===== config.mk =====
export PLATFORM = asap7
export DESIGN_NAME = mul_mdc_stream_sequencer
export DESIGN_NICKNAME = d
export VERILOG_FILES = /design/src/rtl/mul_mdc_stream_sequencer.sv
export SDC_FILE = /design/constraint.sdc
export NUM_CORES = 1
export LEC_CHECK = 0
export BUFFER_PORTS_ARGS = -buffer_cell BUFx2_ASAP7_75t_R
export CORE_ASPECT_RATIO = 2
export CORE_MARGIN = 1
export CORE_UTILIZATION = 44
export CORNER = BC
export DETAILED_ROUTE_END_ITERATION = 16
export PLACE_DENSITY = 0.63
export SYNTH_ARGS = -nofsm -noshare
export SYNTH_HDL_FRONTEND = slang
export SYNTH_SLANG_ARGS = --single-unit

===== constraint.sdc =====
# times in ps, capacitances in fF
create_clock -name clk_i -period 645 [get_ports clk_i]
set_input_delay 96.75 -clock clk_i [delete_from_list [all_inputs] [get_ports clk_i]]
set_output_delay 96.75 -clock clk_i [all_outputs]
set_load 1 [all_outputs]

===== src/rtl/mul_mdc_stream_sequencer.sv =====
// ---------------------------------------------------------------------------
// mul_mdc_stream_sequencer
//
// Tile-level sequencer for the mul_mdc streamer (sources a/b/c, sink d).
// A job descriptor is latched on start_i. The block then loops over
// n_tiles tiles: it issues one start request per stream, waits for every
// stream to report done, and advances all base addresses by tile_stride.
//
// Ports:
//   clk_i, rst_ni          clock, asynchronous active-low reset
//   clear_i                synchronous clear, same effect as reset
//   start_i                job start pulse, only sampled in IDLE
//   base_addr_i            per-stream base address, slice NB_SRC is the sink
//   trans_size_i           words per tile per stream
//   n_tiles_i              number of tiles in the job
//   tile_stride_i          byte offset added to every base address per tile
//   src_ready_start_i      source address generators ready for a start
//   sink_ready_start_i     sink address generator ready for a start
//   src_done_i             one-cycle source done pulses
//   sink_done_i            one-cycle sink done pulse
//   src_req_start_o        one-cycle start request per source
//   sink_req_start_o       one-cycle start request to the sink
//   addr_o                 current tile base address per stream
//   trans_size_o           latched transfer size
//   tile_idx_o             index of the tile in flight
//   busy_o                 high from the cycle after an accepted start
//                          through the DONE state
//   done_o                 one-cycle pulse at the end of a job
//   dbg_state_o            current FSM state (debug observation only)
//
// Start handshake (all streams): ready_start[k] is sampled in ISSUE; the
// request pulse req_start[k] follows one cycle later (it is registered),
// so an address generator must keep ready_start high until it sees its
// request. A stream receives exactly one request per tile, no matter how
// long ready_start stays high. Done pulses only count once the request of
// the current tile has been issued in an earlier cycle.
// ---------------------------------------------------------------------------
module mul_mdc_stream_sequencer #(
    parameter int unsigned ADDR_WIDTH = 32,
    parameter int unsigned SIZE_WIDTH = 16,
    parameter int unsigned NB_SRC     = 3
) (
    input  logic                           clk_i,
    input  logic                           rst_ni,
    input  logic                           clear_i,
    input  logic                           start_i,
    input  logic [(NB_SRC+1)*ADDR_WIDTH-1:0] base_addr_i,
    input  logic [SIZE_WIDTH-1:0]          trans_size_i,
    input  logic [SIZE_WIDTH-1:0]          n_tiles_i,
    input  logic [ADDR_WIDTH-1:0]          tile_stride_i,
    input  logic [NB_SRC-1:0]              src_ready_start_i,
    input  logic                           sink_ready_start_i,
    input  logic [NB_SRC-1:0]              src_done_i,
    input  logic                           sink_done_i,
    output logic [NB_SRC-1:0]              src_req_start_o,
    output logic                           sink_req_start_o,
    output logic [(NB_SRC+1)*ADDR_WIDTH-1:0] addr_o,
    output logic [SIZE_WIDTH-1:0]          trans_size_o,
    output logic [SIZE_WIDTH-1:0]          tile_idx_o,
    output logic                           busy_o,
    output logic                           done_o,
    output logic [2:0]                     dbg_state_o
);

    localparam int unsigned NB_STR = NB_SRC + 1;

    typedef enum logic [2:0] {
        ST_IDLE  = 3'd0,
        ST_ISSUE = 3'd1,
        ST_WAIT  = 3'd2,
        ST_NEXT  = 3'd3,
        ST_DONE  = 3'd4
    } state_e;

    state_e                         state_q,  state_d;
    logic [NB_STR-1:0]              issued_q, issued_d;
    logic [NB_STR-1:0]              dmask_q,  dmask_d;
    logic [NB_STR-1:0]              req_q,    req_d;
    logic [NB_STR*ADDR_WIDTH-1:0]   addr_q,   addr_d;
    logic [SIZE_WIDTH-1:0]          size_q,   size_d;
    logic [SIZE_WIDTH-1:0]          ntiles_q, ntiles_d;
    logic [ADDR_WIDTH-1:0]          stride_q, stride_d;
    logic [SIZE_WIDTH-1:0]          tile_q,   tile_d;
    logic                           busy_q,   busy_d;
    logic                           done_q,   done_d;

    // Stream vectors with the sink in the top bit.
    logic [NB_STR-1:0] ready_all;
    logic [NB_STR-1:0] done_all;
    logic [NB_STR-1:0] fire;

    assign ready_all = {sink_ready_start_i, src_ready_start_i};
    assign done_all  = {sink_done_i, src_done_i};

    always_comb begin
        state_d  = state_q;
        issued_d = issued_q;
        dmask_d  = dmask_q;
        req_d    = '0;
        addr_d   = addr_q;
        size_d   = size_q;
        ntiles_d = ntiles_q;
        stride_d = stride_q;
        tile_d   = tile_q;
        fire     = '0;

        case (state_q)
            ST_IDLE: begin
                if (start_i) begin
                    size_d   = trans_size_i;
                    ntiles_d = n_tiles_i;
                    stride_d = tile_stride_i;
                    addr_d   = base_addr_i;
                    tile_d   = '0;
                    // An empty job finishes without touching the streams.
                    state_d  = (n_tiles_i != '0) ? ST_ISSUE : ST_DONE;
                end
            end

            ST_ISSUE: begin
                fire     = ~issued_q & ready_all;
                req_d    = fire;
                issued_d = issued_q | fire;
                // Only streams issued in an earlier cycle may complete.
                dmask_d  = dmask_q | (done_all & issued_q);
                if (&issued_d) begin
                    state_d = ST_WAIT;
                end
            end

            ST_WAIT: begin
                dmask_d = dmask_q | (done_all & issued_q);
                if (&dmask_d) begin
                    state_d = ST_NEXT;
                end
            end

            ST_NEXT: begin
                issued_d = '0;
                dmask_d  = '0;
                if (tile_q == ntiles_q - SIZE_WIDTH'(1)) begin
                    state_d = ST_DONE;
                end else begin
                    tile_d = tile_q + SIZE_WIDTH'(1);
                    // Addresses wrap modulo 2^ADDR_WIDTH.
                    for (int k = 0; k < int'(NB_STR); k++) begin
                        addr_d[k*ADDR_WIDTH +: ADDR_WIDTH] =
                            addr_q[k*ADDR_WIDTH +: ADDR_WIDTH] + stride_q;
                    end
                    state_d = ST_ISSUE;
                end
            end

            ST_DONE: begin
                state_d = ST_IDLE;
            end

            default: begin
                state_d = ST_IDLE;
            end
        endcase

        // Clear overrides every other event, including mid-job.
        if (clear_i) begin
            state_d  = ST_IDLE;
            issued_d = '0;
            dmask_d  = '0;
            req_d    = '0;
            addr_d   = '0;
            size_d   = '0;
            ntiles_d = '0;
            stride_d = '0;
            tile_d   = '0;
        end

        busy_d = (state_d != ST_IDLE);
        done_d = (state_d == ST_DONE);
    end

    always_ff @(posedge clk_i or negedge rst_ni) begin
        if (!rst_ni) begin
            state_q  <= ST_IDLE;
            issued_q <= '0;
            dmask_q  <= '0;
            req_q    <= '0;
            addr_q   <= '0;
            size_q   <= '0;
            ntiles_q <= '0;
            stride_q <= '0;
            tile_q   <= '0;
            busy_q   <= 1'b0;
            done_q   <= 1'b0;
        end else begin
            state_q  <= state_d;
            issued_q <= issued_d;
            dmask_q  <= dmask_d;
            req_q    <= req_d;
            addr_q   <= addr_d;
            size_q   <= size_d;
            ntiles_q <= ntiles_d;
            stride_q <= stride_d;
            tile_q   <= tile_d;
            busy_q   <= busy_d;
            done_q   <= done_d;
        end
    end

    assign src_req_start_o  = req_q[NB_SRC-1:0];
    assign sink_req_start_o = req_q[NB_SRC];
    assign addr_o           = addr_q;
    assign trans_size_o     = size_q;
    assign tile_idx_o       = tile_q;
    assign busy_o           = busy_q;
    assign done_o           = done_q;
    assign dbg_state_o      = state_q;

endmodule


Word-level counts from Yosys, hierarchy flattened:

Cells that the tools add are included.

* memories: 0
* logic and storage cells: 72
* ROM bits: 0
* RAM bits: 0
* bits of input ports: 204
* bits in latches: 0
* register bits: 225
* output and inout bits: 169

* eq/ne operators: 7
* div/mod/pow operators: 0
* multipliers: 0
* $add $sub $neg: 6
* muxes and demuxes: 30
* reductions and logical operators: 13
* $lt $le $gt $ge: 0
* shift operators: 0
* bitwise gates (word level): 5

Operator list (number)
* two-way mux 128 bit: 3
* case mux 128 bit (2 select lines): 1
* two-way mux 16 bit: 9
* adder 32 bit: 4
* two-way mux 32 bit: 3
* case mux 16 bit (2 select lines): 1
* two-way mux 3 bit: 6
* adder 16 x 1 -> 16 bit, second input constant: 1
* equality test 16 bit: 1
* two-way mux 4 bit: 4
* case mux 4 bit (2 select lines): 2
* nonzero test 16 bit: 1
* subtractor 16 x 1 -> 16 bit, second input constant: 1
* case mux 3 bit (4 select lines): 1
* nonzero test 3 bit: 4
* bitwise AND 4 bit: 2
* OR 4 bit: 2
* AND reduction 4 bit: 2
* equality test 3 x 2 -> 1 bit, second input constant: 2
* inequality test 3 bit, second input constant: 2
* inverter 4 bit: 1
* nonzero test 2 bit: 2
* equality test 3 x 1 -> 1 bit, second input constant: 1
* equality test 3 bit, second input constant: 1
* other kinds (4): 4

Logic depth before layout (Yosys ltp):

Gate-level depths: netlist (run 1).

* word-level depth: 8
* gate-level depth with buffers: 12
* mapped depth without buffers: 11

Least setup slack after synthesis (run 1):

OpenSTA, ideal clock, no wires.

* kind: reg2reg
* start point: register stride_q[1]
* end point: register addr_q[93], in the netlist addr_o[93]
* clock period less this slack: 334.1 ps
* required time: 629.8 ps
* data arrival time: 318.9 ps
* cell stages (with the launch flop): 11
* library setup time: 15.2 ps
* setup slack: 310.9 ps
* path buffers: 1
* path through: DFFASRHQNx1 -> BUFx2 -> OA211x2 -> OR3x1 -> OA221x2 -> OA211x2 -> OA211x2 -> OR4x1 -> OA211x2 -> OA211x2 -> AOI21x1

* longest elaborated chain between the ends: 4

RTL lines
* from (decl): line 82 `logic [ADDR_WIDTH-1:0] stride_q, stride_d;`
* from (signal assigned): line 201 `stride_q <= stride_d;`
* adder 32 bit: line 148 `addr_q[k*ADDR_WIDTH +: ADDR_WIDTH] + stride_q;`
* two-way mux 128 bit: line 141 `if (tile_q == ntiles_q - SIZE_WIDTH'(1)) begin`
* case mux 128 bit (2 select lines): line 107 `case (state_q)`
* two-way mux 128 bit: line 164 `if (clear_i) begin`
* to (signal assigned): line 198 `addr_q <= addr_d;`
* to (decl): line 79 `logic [NB_STR*ADDR_WIDTH-1:0] addr_q, addr_d;`

No other way between the ends. The select of a mux whose other input is x is not followed.
A chain may end at the register's enable or synchronous reset.

Worst setup path in the final report (run 1):

* start point: register ntiles_q[1]
* end point: register addr_q[21], in the netlist addr_o[21]

* longest elaborated chain between the ends: 4

RTL lines
* from (decl): line 81 `logic [SIZE_WIDTH-1:0] ntiles_q, ntiles_d;`
* from (signal assigned): line 200 `ntiles_q <= ntiles_d;`
* subtractor 16 x 1 -> 16 bit: line 141
* equality test 16 bit: line 141
* inequality test 3 bit (no source line)
* AND reduction 3 bit (no source line)

No other way between the ends.

==> impl_metrics.yaml, run 1 <==
outcome:
  status: "complete, no violations"
detailed_routing:
  antenna_left: 0
  wirelength_um: 9500
  wire_per_inst_um: 3.03
  avgViaCountPerCell: 8.14
  num_vias: 25539
  dr.pass1.iters: 4
  drc: 0
  first_iter_violations: 588
critical_path:
  start_kind: "register"
  path_class: "register to register"
  crit_arrival_ps: 536
  crit_required_ps: 706
  critical_path.endpoint_type: "register"
  slowest_stage: "OA211x2"
  cpPeakStageDelay_ps: 77
  path_max_fanout: 104
  crit_chain: "AND5x2 -> AND4x1 -> XNOR2x2 -> OR2x2 -> OR5x1 -> OA31x2 -> OR2x4 -> OA211x2 -> AO22x1"
global_routing:
  grt_pass1_vias: 23336
  grt_usage: 0.134
  grt_max_degree: 105
  grt_first_pass_wirelength_um: 13700
  grt_overflow: 0
sta:
  max_slew_margin: 0.171
  tightest_slew_ps: 265
  finalSetupViolations: 0
  fmax_ghz: 2.10
  report.final.slew_viol_count: 0
  layout_min_cycle_time_ps: 475
  finalHoldViolations: 0
  period_share: 0.737
  finClkSkew_ps: 8.22
  setup_tns_ps: 0
  rsz0062_at_grt: "no"
place:
  gp_congestion: 0.641
  post-dp-hpwl_um: 7310
  io_buffer_count: 372
power:
  power_frac_seq: 0.305
  p_leak_nw: 205
  power.net_switching_mw: 0.690
  internal-power_mw: 1.06
  power.share.clock: 0.257
  p_sw_frac: 0.395
  ir_worst_vdd_mv: 2.51
  power_density_nw_per_um2: 4970
  comb_power_share: 0.438
die:
  num_rows: 138
  io_pins: 373
  start_util: 0.445
  die_h_um: 39.6
  dieArea_um2: 822
  die_x_um: 20.8
  coreArea_um2: 698
clocking:
  clockBufferDepth: 3
  cts_root_buf: "BUFx8"
  cts_hold_buf: 0
  clock_latency_ps: 69
  cts_setup_buffers: 0
  ctsResizeCount: 0
  htreeDepth: 1
  clkTransAtPathRegs_ps: 18
  cts.sinks: 225
  cts_tree: "done"
  cts_buffers: 14
synth:
  postSynthAreaPerCell_um2: 0.130
  synth.ff_latch_count: 225
  synth_commonest_cells: "INVx1 (232), NAND2x1 (229), DFFASRHQNx1 (225), XOR2x2 (146), BUFx2 (143)"
  synth.most_common_cell: "INVx1"
  syn-instance-count: 2387
  ys_warn_count: 1
  ys_seq_area_frac: 0.275
  synthFlopType: "DFFASRHQNx1"
  synthArstFlopShare: 1.00
  syn_area_um2: 311
  synth_area_leader_cell: "DFFASRHQNx1"
  yosysUniqueCellTypes: 45
  yosys-top-cells-area: "DFFASRHQNx1 (27%), XOR2x2 (7.5%), NAND2x1 (6.5%), XNOR2x2 (5.0%), OA211x2 (4.1%)"
  netlist.area_leader.share: 0.275
finish:
  antenna_cells: 0
  area_growth_pct: 13.2
  drive_gt1_frac: 0.442
  fillCellCount: 3826
  finish.utilization: 0.503
  nNetsFinal: 3062
run:
  cap_violations: 0
min_path:
  hp-class: "input pin to asynchronous set/reset pin"
## through the flow
step / instances / power, mW / cell area [µm²] / hold slack (ps) / setup WS (ps)
CTS: 3138 / 1.74 / 351 / 29.7 / 208
detailed placement: 3114 / 1.30 / 345 / 41.6 / 213
finish: 3138 / 1.75 / 351 / 31.9 / 170
global route: 3138 / 1.79 / 351 / 27.6 / 164
global placement: 3114 / 1.29 / 345 / 40.5 / 217
floorplan: 2611 / 1.15 / 320 / 39.3 / 311
## cells by family (layout without fill, tap and decap cells)
| logic type | after synthesis | after routing | synth area share |
|---|---|---|---|
| other cells | 1 | 225 | 0.000141 |
| simple gates | 713 | 713 | 0.209 |
| flops | 225 | 225 | 0.275 |
| compound gates | 722 | 722 | 0.280 |
| xor+xnor | 244 | 244 | 0.126 |
| fa+ha+maj | 89 | 89 | 0.0385 |
| buf+inv | 393 | 644 | 0.0720 |
## worst paths after layout
path / slack (ps) / depth (start not counted) / endpoint / start
hold reg to reg: 42 / 1 / req_q[1] / issued_q[1]
setup / recovery: 170 / 9 / addr_o[21] / ntiles_q[1]
max in group asynchronous: 507 / 2 / stride_q[11] / rst_ni
setup reg to reg: 170 / 9 / addr_o[21] / ntiles_q[1]
hold / removal: 32 / 1 / tile_idx_o[2] / rst_ni
min in group clk_i: 40 / 2 / req_q[0] / src_ready_start_i[0]
## placed cells by master, fill, tap and decap left out, drive strengths merged, types with 28 or more instances in the layout
cell         n
XOR2       146
AO22        50
OAI21       70
NAND2      229
AND2       110
OR4         28
OA211      110
AND3        88
NOR2        48
AO32        63
INV        236
OA31        30
OR2        106
OR3         50
TIEHI      225
BUF        405
OA21       123
AO221       44
AO21       139
DFFASRHQN  225
AND4        32
XNOR2       98
MAJ         85
## area by class of cell
cell class / count / area [µm²] / area share
multi-input combinational: 1768 / 203 / 0.578
tie: 225 / 9.84 / 0.0280
timing repair buffer: 387 / 28.7 / 0.0817
clock buffer: 18 / 5.02 / 0.0143
clock inverter: 6 / 1.31 / 0.00373
inverter: 233 / 10.2 / 0.0291
sequential: 225 / 85.3 / 0.243
tap: 276 / 8.05 / 0.0229
## flip-flops by register name, summed over array words and instances, names as in the netlist
name	cells
done_o	1
addr_o	128
trans_size_o	16
stride_q	32
ntiles_q	16
dmask_q	4
tile_idx_o	16
issued_q	4
dbg_state_o	3
busy_o	1
req_q	4
## critical path: cells and delay by family (launching register included)
family	cells	cell delay [ps]
xor gates and xnor gates	1	27
DFF	1	60
and+or+nand+nor	5	190
AOI/OAI and AO/OA	3	122
## routing by layer
metal	wire length, µm	GRT usage
M6	0	0
M5	385	0.0368
M3	4970	0.300
M4	1020	0.0399
M7	6	0.000672
M2	3120	0.273
## power by group through the flow
stage	logic (mW)	clock network (mW)	registers (mW)
CTS	0.760	0.450	0.532
finish	0.764	0.449	0.533
detailed placement	0.757	0	0.541
floorplan	0.665	0	0.481
global placement	0.753	0	0.539
global route	0.792	0.465	0.537
No activity file was read; power rests on OpenSTA's default activity.
==> run 2: changes to the inputs <==
PLACE_DENSITY = 0.65   (was 0.63)
clock period = 390 ps   (was 645 ps; I/O delays follow)
==> run 2 against run 1 <==
Net effect: power grew 62%; hold slack lost 24 ps; via count grew 1.5%; non-clock buffer count grew 69; wire length grew 3.3%; flip-flop and latch count is the same; die area is the same; highest routed layer unchanged; sequential share of layout area shrank 0.38 points; clock skew shrank 0.58 ps; setup slack lost 160 ps; fmax grew 25%; cell area grew 1.6%.
==> impl_metrics.yaml, run 2 (same netlist as run 1, synthesis figures left out) <==
sta:
  fin_ws_ps: 9.81
  finalSetupViolations: 0
  tightest_slew_ps: 258
  period_share: 0.975
  layout_min_cycle_time_ps: 380
  setup_tns_ps: 0
  report.final.slew_viol_count: 0
  rsz0062_at_grt: "no"
  finalHoldViolations: 0
  fmax_ghz: 2.63
  finClkSkew_ps: 7.65
  max_slew_margin: 0.195
critical_path:
  r2r-start: "ntiles_q[1]"
  path_max_fanout: 23
  crit_path_end: "addr_o[93]"
  crit_required_ps: 442
  path_depth: 10
  start_kind: "register"
  crit_buf_inv: 1
  crit_family: "simple AND/OR/NAND/NOR gates"
  r2r_slack_ps: 10
  slowest_stage: "DFFASRHQNx1"
  path_class: "register to register"
  crit_arrival_ps: 432
  cpPeakStageDelay_ps: 60
  r2r-end: "addr_o[93]"
  critical_path.endpoint_type: "register"
  r2r_cells: 10
  worstSetupStartpoint: "ntiles_q[1]"
  crit_chain: "AND5x2 -> AND4x1 -> XNOR2x2 -> OR2x2 -> OR5x1 -> OA31x2 -> OR2x4 -> BUFx6f -> OA211x2 -> AOI21x1"
clocking:
  htreeDepth: 1
  clockBufferDepth: 3
  cts.sinks: 225
  cts_buffers: 13
  clkTransAtPathRegs_ps: 15
  cts_setup_buffers: 0
  clock_latency_ps: 67
  cts_root_buf: "BUFx8"
  cts_tree: "done"
detailed_routing:
  wire_per_inst_um: 3.06
  drc: 0
  first_iter_violations: 538
  avgViaCountPerCell: 8.09
  dr.pass1.iters: 4
  wirelength_um: 9810
  num_vias: 25931
  dr_wl_m4_um: 1080
  m2_length_um: 3060
  antenna_left: 0
  wl_m3_um: 5280
finish:
  antenna_cells: 0
  area_growth_pct: 15.0
  final_common_cell: "BUFx2"
  final_cell_mix: "BUFx2 (381), INVx1 (231), NAND2x1 (228)"
  fin_area_um2: 357
  largest_register_ffs: 128
  regArea_um2: 85.3
  fillCellCount: 3817
  drive_gt1_frac: 0.455
  nNetsFinal: 3130
  multi_input_area_um2: 203
power:
  power_density_nw_per_um2: 7940
  p_sw_frac: 0.395
  ir_worst_vdd_mv: 3.55
  power.share.clock: 0.234
  p_leak_nw: 212
  comb_power_share: 0.469
  power_frac_seq: 0.297
  internal-power_mw: 1.72
  power.net_switching_mw: 1.12
die:
  coreArea_um2: 698
  die_h_um: 39.6
  dieArea_um2: 822
  die_x_um: 20.8
  io_pins: 373
  num_rows: 138
  start_util: 0.445
global_routing:
  grt_pass1_vias: 23898
  grt_usage: 0.139
  grt_max_degree: 94
  grt_first_pass_wirelength_um: 14200
  grt_overflow: 0
place:
  place_ws_ps: 24.4
  post-dp-hpwl_um: 7810
  io_buffer_count: 372
  placed_area_um2: 351
  gp_congestion: 0.643
outcome:
  status: "complete, no violations"
run:
  cap_violations: 0
min_path:
  hp-class: "input pin to register"
-- run 2: cell types whose count changed in the layout (fill, tap and decap cells not counted) --
cell	before	now
BUFx16f	12	10
BUFx2	371	381
BUFx3	11	59
BUFx6f	4	18
CKINVDCx6p67	2	0
INVx4	1	0
INVx5	2	1
INVx8	0	1
-- run 2: through the flow --
stage,power [mW],cells,hold WS (ps),utilization
floorplan,1.89,2611,39.3,-
global placement,2.16,3176,39.8,0.503
CTS,2.83,3204,2.79,0.511
finish,2.84,3205,8.35,0.511
detailed placement,2.17,3176,40.3,0.503
global route,2.92,3205,4.06,0.511
-- run 2: power groups by stage --
stage | Clock, mW | Combinational, mW | Sequential [mW]
5_1_grt | 0.693 | 1.38 | 0.848
2_1_floorplan | 0 | 1.10 | 0.795
6_report | 0.665 | 1.33 | 0.843
3_3_place_gp | 0 | 1.31 | 0.853
4_1_cts | 0.669 | 1.32 | 0.842
3_5_place_dp | 0 | 1.32 | 0.856
-- run 2: timing repair --
item                                   in CTS  in global routing
hold buffers                                6                  1
endpoints found under the hold margin       6                  3
setup endpoints to repair                   0                  0
gates resized for setup                     0                  0
-- run 2: worst register-to-register path: stages (launching register included) --
cell and delay, ps:
DFFASRHQNx1 60, AND5x2 45, AND4x1 28, XNOR2x2 27, OR2x2 16, OR5x1 35
OA31x2 25, OR2x4 41, BUFx6f 29, OA211x2 50, AOI21x1 10
-- run 2: worst min-delay path by stage --
stage,startpoint,endpoint,depth (start not counted)
finish,base_addr_i[90],addr_o[90],3
global route,src_done_i[0],dmask_q[0],2
CTS,src_done_i[0],dmask_q[0],2
detailed placement,issued_q[3],req_q[3],1
global placement,issued_q[3],req_q[3],1
floorplan,issued_q[1],req_q[1],1
-- run 2: area by class of cell --
class | instances | share of cell area
clock buffers | 19 | 0.0129
inverters | 233 | 0.0286
clock inverters | 3 | 0.00159
tie cells | 225 | 0.0276
repair buffers | 456 | 0.0993
well taps | 276 | 0.0225
multi-input cells | 1768 | 0.569
flip-flops and latches | 225 | 0.239
-- run 2: routing by layer --
metal | global-route usage | up-vias | part of all wire
M6 | 0 | 2 | 0
M2 | 0.268 | 14663 | 0.31
M7 | 0 | - | 0.00051
M4 | 0.0436 | 276 | 0.11
M5 | 0.0376 | 8 | 0.040
M1 | - | 9205 | -
M3 | 0.321 | 1777 | 0.54
==> run 3: changes to the inputs <==
SETUP_SLACK_MARGIN = 20.0   (was unset)
==> run 3 against run 2 <==
Net effect: non-clock buffer count up 3; die area unchanged; fmax rose by 4.4%; sequential power barely moved; largest power group unchanged.
==> impl_metrics.yaml, run 3 (same netlist as run 1, synthesis figures left out) <==
finish:
  area_growth_pct: 15.1
  nNetsFinal: 3134
  final_common_cell: "BUFx2"
  antenna_cells: 0
  fillCellCount: 3817
  final_cell_mix: "BUFx2 (381), INVx1 (231), NAND2x1 (228)"
  largest_register_ffs: 128
  drive_gt1_frac: 0.456
clocking:
  cts_tree: "done"
  cts_buffers: 13
  cts_root_buf: "BUFx8"
  htreeDepth: 1
  clockBufferDepth: 3
  cts.sinks: 225
  clock_latency_ps: 67
  clkTransAtPathRegs_ps: 15
global_routing:
  grt_usage: 0.139
  grt_pass1_vias: 23898
  grt_max_degree: 94
  grt_first_pass_wirelength_um: 14200
  grt_overflow: 0
detailed_routing:
  num_vias: 25965
  dr.pass1.iters: 4
  first_iter_violations: 550
  drc: 0
  antenna_left: 0
  wire_per_inst_um: 3.07
  wirelength_um: 9840
  avgViaCountPerCell: 8.09
run:
  cap_violations: 0
place:
  post-dp-hpwl_um: 7810
  gp_congestion: 0.643
  io_buffer_count: 372
sta:
  finClkSkew_ps: 7.44
  rsz0062_at_grt: "no"
  period_share: 0.934
  max_slew_margin: 0.229
  layout_min_cycle_time_ps: 364
  setup_tns_ps: 0
  report.final.slew_viol_count: 0
  tightest_slew_ps: 247
  finalHoldViolations: 0
  finalSetupViolations: 0
  fmax_ghz: 2.75
power:
  p_leak_nw: 212
  ir_worst_vdd_mv: 3.55
  power_density_nw_per_um2: 7940
  power.total_mw: 2.84
min_path:
  hp-class: "input pin to register"
outcome:
  status: "complete, no violations"
critical_path:
  path_max_fanout: 23
  path_class: "register to register"
  crit_arrival_ps: 416
  critical_path.endpoint_type: "register"
  start_kind: "register"
  crit_required_ps: 442
die:
  die_h_um: 39.6
  start_util: 0.445
  io_pins: 373
  coreArea_um2: 698
  dieArea_um2: 822
  die_x_um: 20.8
  num_rows: 138
## run 3: changes by cell type in the layout (fill, tap and decap cells not counted), sizes merged
cell  previous run  this run
AND5             2         3
BUF            475       478
## run 3: area by class of cell
class	instances	area, µm²	share of cell area
clock buffer	19	4.59	0.0128
clock inverter	3	0.569	0.00159
inverter	233	10.2	0.0286
multi-input combinational	1769	203	0.568
sequential	225	85.3	0.239
tap	276	8.05	0.0225
tie	225	9.84	0.0275
timing repair buffer	459	35.8	0.100
## run 3: per-stage QoR
stage          cells  worst slack (ps)  hold WS (ps)  utilization  instance area (µm²)
4_1_cts         3204              20.3          2.79        0.511                  357
3_5_place_dp    3176              24.4          40.3        0.503                  351
5_1_grt         3209              22.0          4.06        0.512                  358
6_report        3209              25.8          8.55        0.512                  358
3_3_place_gp    3176              26.7          39.8        0.503                  351
2_1_floorplan   2611              55.9          39.3            -                  320
## run 3: report_power, final
part | leakage (nW) | switching, mW | internal, mW
logic | 183 | 0.645 | 0.687
registers | 24.5 | 0.146 | 0.698
clock network | 4.76 | 0.331 | 0.333
## run 3: per-layer routing
| metal | wire (µm) | share of wire | global-route usage |
|---|---|---|---|
| M2 | 3060 | 0.31 | 0.268 |
| M3 | 5300 | 0.54 | 0.321 |
| M4 | 1090 | 0.11 | 0.0436 |
| M5 | 378 | 0.038 | 0.0376 |
| M6 | 0 | 0 | 0 |
| M7 | 8 | 0.00081 | 0 |
## run 3: worst paths after layout
kind | endpoint | from | slack, ps | cells after the start
setup / recovery | addr_o[93] | ntiles_q[0] | 26 | 10
hold / removal | addr_o[90] | base_addr_i[90] | 9 | 3
setup reg to reg | addr_o[93] | ntiles_q[0] | 26 | 10
hold reg to reg | req_q[3] | issued_q[3] | 40 | 1
max in group asynchronous | stride_q[6] | rst_ni | 243 | 3
min in group asynchronous | ntiles_q[0] | rst_ni | 10 | 2
## run 3: what timing repair did
item                       CTS  global route
setup endpoints to repair    6            31
pin swaps                    0             1
setup buffers                0             3
hold endpoints to repair     6             3
gates resized for setup      1             1
hold buffers                 6             1
cloned                       0             1
## run 3: worst max-delay path: stages, from the launching register on
cell	delay, ps
DFFASRHQNx1	62
AND3x1	31
XNOR2x2	26
OA211x2	23
OR4x1	24
OR5x1	39
OA31x2	25
OR2x6	31
BUFx6f	24
OA211x2	40
AOI21x1	9
